## config.mk

```make
export PLATFORM = ihp-sg13g2
export DESIGN_NAME = cr_fifo_s1_df
export DESIGN_NICKNAME = d
export VERILOG_FILES = /design/src/rtl/cr_fifo_pkg.sv /design/src/rtl/cr_fifoctl_s1_df.sv /design/src/rtl/cr_fifo_s1_df.sv
export SDC_FILE = /design/constraint.sdc
export NUM_CORES = 1
export LEC_CHECK = 0
export BUFFER_PORTS_ARGS = -buffer_cell sg13g2_buf_2
export CAP_MARGIN = 20
export CORE_AREA = 18 18 204 207
export DETAILED_ROUTE_END_ITERATION = 10
export DIE_AREA = 0 0 222 225
export GPL_ROUTABILITY_DRIVEN = 0
export PLACE_DENSITY_LB_ADDON = 0.15
export SLEW_MARGIN = 10
export SYNTH_ARGS = -nofsm -noshare
export SYNTH_HDL_FRONTEND = slang
export SYNTH_SLANG_ARGS = --single-unit
```

## constraint.sdc

```tcl
create_clock -name Clk -period 1.4 [get_ports Clk]
set_input_delay 0.14 -clock Clk [delete_from_list [all_inputs] [get_ports Clk]]
set_output_delay 0.14 -clock Clk [all_outputs]
set_load 0.05 [all_outputs]
```

## src/rtl/cr_fifo_pkg.sv

```systemverilog
// Shared definitions for the cr_fifo family: width helpers, mode encodings and
// the depth legality check used by every FIFO variant.

`ifndef CR_FIFO_POW2_CHECK
// Elaboration-time guard: depth must be a power of two and at least 2.
`define CR_FIFO_POW2_CHECK(depth) \
  if (((depth) < 2) || (((depth) & ((depth) - 1)) != 0)) begin : gDepthNotPow2 \
    $error("cr_fifo: pDepth must be a power of two and >= 2"); \
  end
`endif

package cr_fifo_pkg;

  // Error reporting modes
  localparam int unsigned ERR_STICKY = 0;
  localparam int unsigned ERR_PULSE  = 1;

  // Read path modes
  localparam int unsigned READ_REG  = 0;
  localparam int unsigned READ_FWFT = 1;

  // Pointer width for a given depth
  function automatic int unsigned crAddrWidth(input int unsigned depth);
    return $clog2(depth);
  endfunction

  // Count width: one extra bit so the count can represent a full FIFO
  function automatic int unsigned crCountWidth(input int unsigned depth);
    return $clog2(depth) + 1;
  endfunction

endpackage

```

## src/rtl/cr_fifoctl_s1_df.sv

```systemverilog
// FIFO control: pointers, word count, accept decisions, status flags and
// overflow/underflow reporting. Storage lives in the parent.

module cr_fifoctl_s1_df
  import cr_fifo_pkg::*;
#(
  parameter int unsigned pDepth   = 16,
  parameter int unsigned pErrMode = ERR_STICKY,
  localparam int unsigned AW      = crAddrWidth(pDepth),
  localparam int unsigned CW      = crCountWidth(pDepth)
) (
  input  logic          Clk,
  input  logic          Rst,
  input  logic          PushReq_n,
  input  logic          PopReq_n,
  input  logic [CW-1:0] AeLevel,
  input  logic [CW-1:0] AfLevel,
  output logic          WrEn,
  output logic [AW-1:0] WrAddr,
  output logic          RdEn,
  output logic [AW-1:0] RdAddr,
  output logic [CW-1:0] WordCount,
  output logic          Empty,
  output logic          AlmostEmpty,
  output logic          HalfFull,
  output logic          AlmostFull,
  output logic          Full,
  output logic          PushError,
  output logic          PopError
);

  logic [AW-1:0] wrPtrQ, wrPtrD;
  logic [AW-1:0] rdPtrQ, rdPtrD;
  logic [CW-1:0] countQ, countD;
  logic          pushErrQ, pushErrD;
  logic          popErrQ, popErrD;
  logic          pushBad, popBad;

  // Flags decode the registered count against live thresholds
  always_comb begin
    Empty       = (countQ == '0);
    Full        = (countQ == CW'(pDepth));
    HalfFull    = (countQ >= CW'(pDepth / 2));
    AlmostEmpty = (countQ <= AeLevel);
    AlmostFull  = (countQ >= AfLevel);
  end

  // A request against Full/Empty is rejected outright, even if the opposite
  // side is accepted in the same cycle.
  assign WrEn    = !PushReq_n && !Full;
  assign RdEn    = !PopReq_n && !Empty;
  assign pushBad = !PushReq_n && Full;
  assign popBad  = !PopReq_n && Empty;

  // Next-state for pointers, count and error flags
  always_comb begin
    wrPtrD   = wrPtrQ;
    rdPtrD   = rdPtrQ;
    countD   = countQ;
    pushErrD = pushErrQ;
    popErrD  = popErrQ;
    if (WrEn) wrPtrD = wrPtrQ + AW'(1);
    if (RdEn) rdPtrD = rdPtrQ + AW'(1);
    if (WrEn && !RdEn) begin
      countD = countQ + CW'(1);
    end else if (RdEn && !WrEn) begin
      countD = countQ - CW'(1);
    end
    if (pErrMode == ERR_PULSE) begin
      pushErrD = pushBad;
      popErrD  = popBad;
    end else begin
      pushErrD = pushErrQ | pushBad;
      popErrD  = popErrQ | popBad;
    end
  end

  // State register with synchronous reset
  always_ff @(posedge Clk) begin
    if (Rst) begin
      wrPtrQ   <= '0;
      rdPtrQ   <= '0;
      countQ   <= '0;
      pushErrQ <= 1'b0;
      popErrQ  <= 1'b0;
    end else begin
      wrPtrQ   <= wrPtrD;
      rdPtrQ   <= rdPtrD;
      countQ   <= countD;
      pushErrQ <= pushErrD;
      popErrQ  <= popErrD;
    end
  end

  assign WrAddr    = wrPtrQ;
  assign RdAddr    = rdPtrQ;
  assign WordCount = countQ;
  assign PushError = pushErrQ;
  assign PopError  = popErrQ;

endmodule

```

## src/rtl/cr_fifo_s1_df.sv

```systemverilog
// Single-clock FIFO with run-time thresholds: register-array storage plus the
// read data path (registered or first-word-fall-through).

module cr_fifo_s1_df
  import cr_fifo_pkg::*;
#(
  parameter int unsigned pWidth       = 8,
  parameter int unsigned pDepth       = 16,
  parameter int unsigned pFallThrough = READ_REG,
  parameter int unsigned pErrMode     = ERR_STICKY,
  localparam int unsigned CW          = crCountWidth(pDepth)
) (
  input  logic              Clk,
  input  logic              Rst,
  input  logic              PushReq_n,
  input  logic [pWidth-1:0] PushData,
  input  logic              PopReq_n,
  output logic [pWidth-1:0] PopData,
  input  logic [CW-1:0]     AeLevel,
  input  logic [CW-1:0]     AfLevel,
  output logic [CW-1:0]     WordCount,
  output logic              Empty,
  output logic              AlmostEmpty,
  output logic              HalfFull,
  output logic              AlmostFull,
  output logic              Full,
  output logic              PushError,
  output logic              PopError
);

  localparam int unsigned AW = crAddrWidth(pDepth);

  `CR_FIFO_POW2_CHECK(pDepth)

  logic              wrEn, rdEn;
  logic [AW-1:0]     wrAddr, rdAddr;
  logic [pWidth-1:0] mem [pDepth];

  cr_fifoctl_s1_df #(
    .pDepth   (pDepth),
    .pErrMode (pErrMode)
  ) uCtl (
    .Clk         (Clk),
    .Rst         (Rst),
    .PushReq_n   (PushReq_n),
    .PopReq_n    (PopReq_n),
    .AeLevel     (AeLevel),
    .AfLevel     (AfLevel),
    .WrEn        (wrEn),
    .WrAddr      (wrAddr),
    .RdEn        (rdEn),
    .RdAddr      (rdAddr),
    .WordCount   (WordCount),
    .Empty       (Empty),
    .AlmostEmpty (AlmostEmpty),
    .HalfFull    (HalfFull),
    .AlmostFull  (AlmostFull),
    .Full        (Full),
    .PushError   (PushError),
    .PopError    (PopError)
  );

  // Storage write; contents are deliberately not reset
  always_ff @(posedge Clk) begin
    if (wrEn) mem[wrAddr] <= PushData;
  end

  if (pFallThrough == READ_FWFT) begin : gFwft
    // Head word shown directly; meaningless while Empty
    assign PopData = mem[rdAddr];
  end else begin : gReg
    logic [pWidth-1:0] popDataQ;

    // Capture the head word on each accepted pop
    always_ff @(posedge Clk) begin
      if (Rst) begin
        popDataQ <= '0;
      end else if (rdEn) begin
        popDataQ <= mem[rdAddr];
      end
    end

    assign PopData = popDataQ;
  end

endmodule
```

==> results of run 1 <==
## cells in the final DEF, fill, tap and decap left out, types with 2 or more instances in the layout
cell	netlist	layout
tiehi	1	151
dfrbpq_1	151	148
mux2_1	106	106
buf_1	13	56
buf_2	2	53
buf_8	19	47
mux4_1	40	40
mux2_2	25	25
nand2_1	22	21
nor2_1	22	20
buf_16	1	17
inv_1	7	15
a21oi_1	15	14
nand2b_1	10	10
nor2b_1	8	8
dlygate4sd3_1	0	7
a221oi_1	6	6
xor2_1	6	6
nand3_1	5	5
buf_4	16	5
o21ai_1	4	4
xnor2_1	4	4
nand2_2	3	4
nor3_1	3	3
nor4_1	3	3
dfrbpq_2	0	3
nor2_2	0	2
a21oi_2	1	2
and3_2	1	2
nor3_2	2	2
nand2b_2	2	2
## timing repair
action / 4_1_cts / 5_1_grt
endpoints found under the setup margin: 11 / 129
endpoints found under the hold margin: 8 / 2
gates resized for setup: 24 / 5
hold buffers: 5 / 2
setup buffers: 6 / 10
pin swaps: 7 / 8
## through the flow
step / util [%] / TNS, ns
5_1_grt: 48.7 / -0.435
4_1_cts: 48.2 / -0.116
6_report: 48.7 / -0.163
3_5_place_dp: 42.9 / -0.165
2_1_floorplan: - / 0
3_3_place_gp: 42.9 / -0.0372
## cells by family (layout without fill, tap and decap cells)
group | count (synthesis) | count (layout) | share of synthesized area [%]
muxes | 171 | 171 | 29.1
buffers and inverters | 66 | 202 | 7.27
xor gates and xnor gates | 10 | 10 | 1.07
and+or+nand+nor | 87 | 87 | 5.75
DFF | 151 | 151 | 54.6
other | 1 | 151 | 0.0535
AOI/OAI and AO/OA | 28 | 28 | 2.19
## state kept, by name, summed over array words and instances, names as in the netlist
register and count:
uCtl.PushError 1, uCtl.WrAddr 4, PopData 8, uCtl.PopError 1
mem 128, uCtl.WordCount 5, uCtl.RdAddr 4
## layout make-up
class | count | area share [%]
Clock buffer | 49 | 8.98
Clock inverter | 9 | 0.293
Inverter | 8 | 0.347
Multi-Input combinational cell | 296 | 31.0
Sequential cell | 151 | 44.2
Tie cell | 151 | 6.54
Timing Repair Buffer | 136 | 8.66
## layer usage
| metal | GRT usage, % | up-vias |
|---|---|---|
| Metal5 | 0 | - |
| Metal4 | 0 | 0 |
| Metal3 | 10.7 | 43 |
| Metal2 | 15.2 | 2070 |
| Metal1 | - | 2420 |
## worst paths after layout
kind / from / end
max: uCtl.WordCount[1] / AlmostEmpty
min reg2reg: uCtl.PopError / uCtl.PopError
max reg2reg: uCtl.WordCount[1] / mem[15][4]
min: PushData[6] / mem[8][6]
## power by group through the flow
stage	Clock, uW	Sequential [uW]	Combinational, uW
after floorplan	0	6720	1200
after global placement	0	6660	1540
after detailed placement	0	6670	1550
after CTS	4960	6620	1650
after global routing	5180	6660	1830
final	4900	6620	1710
## cell usage after synthesis, types with 3 or more instances
| cell | instances |
|---|---|
| a21oi_1 | 15 |
| a221oi_1 | 6 |
| buf_1 | 13 |
| buf_4 | 16 |
| buf_8 | 19 |
| dfrbpq_1 | 151 |
| dlygate4sd2_1 | 7 |
| inv_1 | 7 |
| mux2_1 | 106 |
| mux2_2 | 25 |
| mux4_1 | 40 |
| nand2_1 | 22 |
| nand2_2 | 3 |
| nand2b_1 | 10 |
| nand3_1 | 5 |
| nor2_1 | 22 |
| nor2b_1 | 8 |
| nor3_1 | 3 |
| nor4_1 | 3 |
| o21ai_1 | 4 |
| xnor2_1 | 4 |
| xor2_1 | 6 |
==> flow_metrics.env, run 1 <==
export IMPL_ys_warn_count=1
export IMPL_avgSynthCellArea_sq_um=26.4
export IMPL_worst_pin_slew_ns=0.304
export IMPL_slowest_delay_ns=0.20
export IMPL_path_cells="buf_8 -> nand2b_1 -> a221oi_1 -> o21ai_1 -> a21o_1 -> a21oi_2 -> buf_8"
export IMPL_power_total_uw=13200
export IMPL_critPathMaxFanout=4
export IMPL_hold_depth=2
export IMPL_path_buf_inv=2
export IMPL_start_util_pct=39.4
export IMPL_fp_dieArea_sq_um=50000
export IMPL_maxUsedRoutingLayer="Metal4"
export IMPL_worstSkewPairLatency_ns=0.37
export IMPL_hold_viol_final=0
export IMPL_dr_wl_metal4_um=300
export IMPL_clk_pin_slew_worst_paths_ns=0.03
export IMPL_synthCells=514
export IMPL_fmax_mhz=671
export IMPL_wl_metal3_um=10600
export IMPL_numPlacedInstances=719
export IMPL_synth_top_area_cell="dfrbpq_1"
export IMPL_intPower_uw=10800
export IMPL_wl_metal2_um=12600
export IMPL_holdWs_ns=0.0296
export IMPL_p_per_area_nw_per_um2=790
export IMPL_clockBufferDepth=3
export IMPL_crit_path_end_kind="output port"
export IMPL_r2r_cells=8
export IMPL_netlist_area_sq_um=13600
export IMPL_grt_use_total_pct=6.38
export IMPL_critical_path_depth=7
export IMPL_drc=0
export IMPL_grt_start_max_net_pins=17
export IMPL_cpMostUsedCell="buf_8"
export IMPL_drtIter0Drc=185
export IMPL_die_x_um=222
export IMPL_routed_wl_um=23500
export IMPL_rows=49
export IMPL_hpwl_um=17200
export IMPL_layoutNonFillerInstCount=800
export IMPL_final_setup_skew_ns=0.00787
export IMPL_tap_cells=0
export IMPL_reg2reg_setup_slack_ns=0.06
export IMPL_place_area_sq_um=14700
export IMPL_p_sw_share_pct=18.2
export IMPL_n_antenna_cell=0
export IMPL_die_y_um=225
export IMPL_status="finished with violations"
export IMPL_ys_flop_type="dfrbpq_1"
export IMPL_yosys_register_bits=151
export IMPL_vias=4533
export IMPL_nFillCells=1894
export IMPL_yosysSeqAreaShare_pct=54.6
export IMPL_drtPass1Iterations=4
export IMPL_p_leak_uw=1.22
export IMPL_grt_ovfl_total=0
export IMPL_viasPerCell=5.67
export IMPL_setup_slack_ns=-0.0902
export IMPL_core_area_sq_um=34400
export IMPL_violations="fanout limit, setup timing"
export IMPL_setup_viol=2
export IMPL_syn_to_final_growth_pct=23.5
export IMPL_clockRootBuffer="buf_8"
export IMPL_cts_tree="done"
export IMPL_postRouteAntennaNets=0
export IMPL_critPathKind="reg2out"
export IMPL_cp_slowest_cell="dfrbpq_2"
export IMPL_routedWlPerCell_um=29.4
export IMPL_antenna_found_initial=0
export IMPL_critical_path_arrival_ns=1.35
export IMPL_synthTopCellsByArea="dfrbpq_1 (55%), mux2_1 (14%), mux4_1 (11%)"
export IMPL_synth_top_cell_area_share_pct=54.6
export IMPL_finalCriticalPeriod_ns=1.49
export IMPL_slew_headroom_pct=87.9
export IMPL_ir_worst_vdd_uv=19200
export IMPL_multi_input_area_sq_um=5190
export IMPL_regArea_sq_um=7400
export IMPL_cts_buffers=49
export IMPL_cts_max_level=5
export IMPL_drive_above_1_share_pct=20.9
export IMPL_drv_fanout=1
export IMPL_first_global_vias=4982
export IMPL_power_switching_uw=2400
export IMPL_maxCapViolations=0
export IMPL_p_seq_share_pct=50.1
export IMPL_cp_top_family="compound AO/OA/AOI/OAI gates"
export IMPL_pwr_share_comb_pct=12.9
export IMPL_rsz0062_at_grt="true"
export IMPL_post_place_ws_ns=-0.0272
export IMPL_final_cell_area_sq_um=16700
export IMPL_synth_distinct_cells=37
export IMPL_io_buffers=41
export IMPL_grt_pass1_wl_um=36000
export IMPL_pin_count=42
export IMPL_clkSinkCount=151
export IMPL_startpoint_type="flop"
export IMPL_slew_violations=0
export IMPL_clkPwrFrac_pct=37.0
export IMPL_crit_required_ns=1.26
export IMPL_min_period_over_period_pct=106
export IMPL_hp_class="in2reg"
export IMPL_final_nets=815
No activity file was read; power rests on OpenSTA's default activity.
==> inputs of run 2 (changes only) <==
REMOVE_ABC_BUFFERS = 1   (was unset)
==> run 2 against run 1 <==
- the flow still finishes with violations (fanout limit, setup timing)
- sequential cell count is the same
- global-route usage grew 0.25 points
- total power is 0.15% higher
- clock-buffer cell count unchanged
- first-iteration DRC count decreased by 11%
- wire length rose by 4.3%
- utilization increased by 0.16 points
- die area unchanged
- sequential power rose by 0.6%
- combinational power is essentially flat
- maximum frequency shrank 0.42%
- via count is 0.40% higher
- critical endpoint unchanged
==> flow_metrics.env, run 2 (synthesized netlist as in run 1, its figures left out) <==
export IMPL_clockBufferDepth=3
export IMPL_critical_path_arrival_ns=1.36
export IMPL_status="finished with violations"
export IMPL_rows=49
export IMPL_p_leak_uw=1.23
export IMPL_setup_viol=3
export IMPL_grt_use_total_pct=6.62
export IMPL_hp_class="in2reg"
export IMPL_drc=0
export IMPL_postRouteAntennaNets=0
export IMPL_slew_violations=0
export IMPL_hold_viol_final=0
export IMPL_n_antenna_cell=0
export IMPL_p_per_area_nw_per_um2=789
export IMPL_drtPass1Iterations=4
export IMPL_vias=4551
export IMPL_holdWs_ns=0.0228
export IMPL_crit_path_end_kind="output port"
export IMPL_layout_common_cells="tiehi (151), dfrbpq_1 (148), mux2_1 (106), buf_1 (53), buf_8 (52)"
export IMPL_clk_pin_slew_worst_paths_ns=0.03
export IMPL_maxCapViolations=0
export IMPL_grt_pass1_wl_um=36900
export IMPL_grt_ovfl_total=0
export IMPL_violations="fanout limit, setup timing"
export IMPL_clockRootBuffer="buf_8"
export IMPL_startpoint_type="flop"
export IMPL_first_global_vias=5106
export IMPL_drive_above_1_share_pct=20.9
export IMPL_min_period_over_period_pct=107
export IMPL_viasPerCell=5.70
export IMPL_slew_headroom_pct=85.3
export IMPL_wl_metal3_um=11400
export IMPL_start_util_pct=39.4
export IMPL_crit_required_ns=1.26
export IMPL_worstSkewPairLatency_ns=0.37
export IMPL_final_nets=813
export IMPL_die_x_um=222
export IMPL_rsz0062_at_grt="true"
export IMPL_grt_start_max_net_pins=17
export IMPL_largest_reg_flops=128
export IMPL_worst_pin_slew_ns=0.369
export IMPL_antenna_found_initial=0
export IMPL_critPathKind="reg2out"
export IMPL_routed_wl_um=24500
export IMPL_cts_buffers=49
export IMPL_drtIter0Drc=165
export IMPL_finalCriticalPeriod_ns=1.50
export IMPL_drv_fanout=1
export IMPL_hpwl_um=18100
export IMPL_final_setup_skew_ns=0.00587
export IMPL_dr_wl_metal4_um=136
export IMPL_regMostFlops="mem"
export IMPL_tap_cells=0
export IMPL_final_common_cell="tiehi"
export IMPL_io_buffers=41
export IMPL_cts_tree="done"
export IMPL_ir_worst_vdd_uv=7730
export IMPL_clkSinkCount=151
export IMPL_die_y_um=225
export IMPL_setup_slack_ns=-0.0964
export IMPL_power_total_uw=13300
export IMPL_routedWlPerCell_um=30.7
export IMPL_fmax_mhz=668
export IMPL_core_area_sq_um=34400
export IMPL_pin_count=42
export IMPL_fp_dieArea_sq_um=50000
export IMPL_critPathMaxFanout=4
export IMPL_syn_to_final_growth_pct=23.9
export IMPL_maxUsedRoutingLayer="Metal4"
export IMPL_cts_max_level=5
export IMPL_wl_metal2_um=13000
[run 2: per-layer routing]
layer	GRT usage, %	vias to the layer above
Metal5	0	-
Metal4	0	0
Metal3	11.3	38
Metal2	15.5	2089
Metal1	-	2424
[run 2: critical path, cell delays in order (launching register included)]
cell and delay [ns]:
dfrbpq_2 0.20, buf_8 0.08, nand2b_1 0.08, a221oi_1 0.19, o21ai_1 0.11, a21o_1 0.15, a21oi_2 0.08, buf_8 0.10
[run 2: final cells by class]
class	instances	area, sq um
multi-input combinational	296	5190
fill	1868	17600
clock buffer	49	1500
sequential	151	7400
inverter	8	50.8
clock inverter	9	49.0
tie	151	1100
timing repair buffer	134	1510
[run 2: power breakdown]
part	total, uW	switching (uW)	internal, uW
Clock	4920	1510	3400
Combinational	1680	709	967
Sequential	6660	199	6460
[run 2: stage by stage]
step / setup slack [ns] / instances / util (%) / cell area, sq um / setup TNS [ns]
floorplan: -0.522 / 606 / - / 13700 / -8.70
global placement: 0.134 / 722 / 43.1 / 14800 / 0
detailed placement: 0.109 / 722 / 43.1 / 14800 / 0
CTS: -0.0941 / 791 / 48.4 / 16600 / -0.231
global route: -0.209 / 798 / 48.8 / 16800 / -0.561
finish: -0.0964 / 798 / 48.8 / 16800 / -0.168
[run 2: final timing paths]
check                                       start            end  slack [ns]  cells past startpoint
worst max register to register  uCtl.WordCount[2]      mem[7][0]        0.06                      9
worst max-delay path            uCtl.WordCount[1]    AlmostEmpty        -0.1                      7
worst min-delay path                  PushData[7]      mem[6][7]        0.02                      2
worst min register to register      uCtl.PopError  uCtl.PopError        0.28                      2
[run 2: timing repair]
action                                  CTS  global route
hold buffers                              7             1
pin swaps                                 4             9
endpoints found under the hold margin    21             2
resized for setup                        19            11
endpoints found under the setup margin    3            39
setup buffers                             4             6
==> inputs of run 3 (changes only) <==
CORE_AREA = 18 18 170 173   (was 18 18 204 207)
DIE_AREA = 0 0 188 191   (was 0 0 222 225)
GPL_ROUTABILITY_DRIVEN = unset   (was 0)
GPL_TIMING_DRIVEN = 0   (was unset)
==> run 3 against run 2 <==
- total power up 0.35%
- design area is 0.30% lower
- maximum frequency is 2.9% higher
- clock power is essentially flat
- critical path depth unchanged
- global-route usage up 2.4 points
- worst hold slack improved by 0.065 ns
- first-iteration DRC count is 42% higher
- non-clock buffer count decreased by 9
- the flow still finishes with violations (fanout limit, setup timing)
- critical path type unchanged
==> flow_metrics.env, run 3 (synthesized netlist as in run 1, its figures left out) <==
export IMPL_status="finished with violations"
export IMPL_violations="fanout limit, setup timing"
export IMPL_drv_fanout=1
export IMPL_core_area_sq_um=22900
export IMPL_critPathKind="reg2out"
export IMPL_regMostFlops="mem"
export IMPL_cts_tree="done"
export IMPL_maxCapViolations=0
export IMPL_drive_above_1_share_pct=22.7
export IMPL_r2r_start="uCtl.WordCount[1]"
export IMPL_fmax_mhz=688
export IMPL_n_antenna_cell=0
export IMPL_critPathMaxFanout=4
export IMPL_clockRootBuffer="buf_8"
export IMPL_tap_cells=0
export IMPL_largest_reg_flops=128
export IMPL_final_nets=804
export IMPL_place_area_sq_um=14400
export IMPL_io_buffers=41
export IMPL_finalCriticalPeriod_ns=1.45
export IMPL_die_x_um=188
export IMPL_die_y_um=191
export IMPL_hp_class="in2reg"
export IMPL_viasPerCell=5.94
export IMPL_hpwl_um=15900
export IMPL_pin_count=42
export IMPL_r2r_cells=10
export IMPL_grt_ovfl_total=0
export IMPL_vias=4687
export IMPL_fp_dieArea_sq_um=35900
export IMPL_setup_slack_ns=-0.0541
export IMPL_fin_tns_setup_ns=-0.0631
export IMPL_first_global_vias=4998
export IMPL_routedWlPerCell_um=30.4
export IMPL_endpoint="AlmostEmpty"
export IMPL_cts_max_level=5
export IMPL_syn_to_final_growth_pct=23.5
export IMPL_layout_common_cells="tiehi (151), dfrbpq_1 (147), mux2_1 (106), buf_8 (50), buf_2 (44)"
export IMPL_start_util_pct=59.1
export IMPL_rsz0062_at_grt="true"
export IMPL_startpoint_type="flop"
export IMPL_hold_viol_final=0
export IMPL_p_leak_uw=0.530
export IMPL_drc=0
export IMPL_crit_required_ns=1.26
export IMPL_worstSkewPairLatency_ns=0.37
export IMPL_postRouteAntennaNets=0
export IMPL_p_per_area_nw_per_um2=794
export IMPL_grt_start_max_net_pins=17
export IMPL_clk_pin_slew_worst_paths_ns=0.03
export IMPL_crit_path_end_kind="output port"
export IMPL_worst_pin_slew_ns=0.495
export IMPL_setup_viol=2
export IMPL_routed_wl_um=24000
export IMPL_drtIter0Drc=234
export IMPL_final_common_cell="tiehi"
export IMPL_grt_pass1_wl_um=36200
export IMPL_cts_buffers=49
export IMPL_holdWs_ns=0.0873
export IMPL_critPathLaunch="uCtl.WordCount[0]"
export IMPL_grt_use_total_pct=9.03
export IMPL_clockBufferDepth=3
export IMPL_slew_headroom_pct=80.3
export IMPL_critical_path_arrival_ns=1.31
export IMPL_final_cell_area_sq_um=16800
export IMPL_drtPass1Iterations=4
export IMPL_clkSinkCount=151
export IMPL_final_setup_skew_ns=0.00896
export IMPL_r2r_end="uCtl.WordCount[2]"
export IMPL_gp_congestion=0.494
export IMPL_reg2reg_setup_slack_ns=0.01
export IMPL_slew_violations=0
export IMPL_antenna_found_initial=0
export IMPL_ir_worst_vdd_uv=12600
export IMPL_rows=40
export IMPL_min_period_over_period_pct=104
-- run 3: cell count changes in the layout (fill, tap and decap cells not counted), moves of 2 or more --
cell / previous run / this run
buf_1: 53 / 43
buf_8: 52 / 50
buf_4: 4 / 14
buf_2: 49 / 44
nand2_1: 21 / 13
nand2_2: 4 / 12
-- run 3: per-layer routing --
| layer | track usage (%) | routed length [um] | vias up |
|---|---|---|---|
| Metal2 | 23.1 | 13000 | 2197 |
| Metal1 | - | - | 2407 |
| Metal5 | 0 | 0 | - |
| Metal3 | 14.2 | 10500 | 83 |
| Metal4 | 0 | 442 | 0 |
-- run 3: power by group --
part | switching (uW) | internal (uW) | total, uW
combinational | 775 | 996 | 1770
sequential | 159 | 6460 | 6620
clock | 1510 | 3400 | 4910
-- run 3: cell type report --
| type | count | area (sq um) |
|---|---|---|
| Sequential cell | 151 | 7400 |
| Fill cell | 882 | 6180 |
| Multi-Input combinational cell | 296 | 5220 |
| Clock buffer | 49 | 1500 |
| Timing Repair Buffer | 125 | 1430 |
| Tie cell | 151 | 1100 |
| Clock inverter | 9 | 49.0 |
| Inverter | 8 | 47.2 |
-- run 3: how the worst min path moves through the flow --
stage                   from             to  slack [ns]  depth (start not counted)
4_1_cts             PopReq_n     PopData[2]        0.03                          4
3_3_place_gp   uCtl.PopError  uCtl.PopError        0.27                          2
5_1_grt                  Rst     PopData[4]        0.06                          3
2_1_floorplan            Rst     PopData[0]        0.19                          1
3_5_place_dp   uCtl.PopError  uCtl.PopError        0.28                          2
6_report                 Rst     PopData[4]        0.09                          3
-- run 3: metrics by stage --
| stage | setup slack [ns] | power [uW] | util, % | instances |
|---|---|---|---|---|
| after floorplan | -0.522 | 7760 | - | 606 |
| after global placement | -1.04 | 8100 | 61.4 | 647 |
| after detailed placement | -0.580 | 8150 | 62.8 | 691 |
| after CTS | -0.0260 | 13200 | 72.3 | 777 |
| after global routing | -0.0967 | 13700 | 73.0 | 789 |
| final | -0.0541 | 13300 | 73.0 | 789 |
-- run 3: timing repair --
item,CTS,global route
pin swaps,8,10
hold buffers,7,0
gates cloned,0,0
endpoints found under the setup margin,142,63
resized for setup,52,11
hold endpoints to repair,7,0
setup buffers,22,13
-- run 3: critical path, cell delays in order (launching register included) --
cell,delay (ns)
dfrbpq_2,0.19
buf_8,0.08
nor2b_1,0.07
a221oi_1,0.19
o21ai_1,0.11
a21o_1,0.14
a21oi_2,0.08
buf_8,0.10
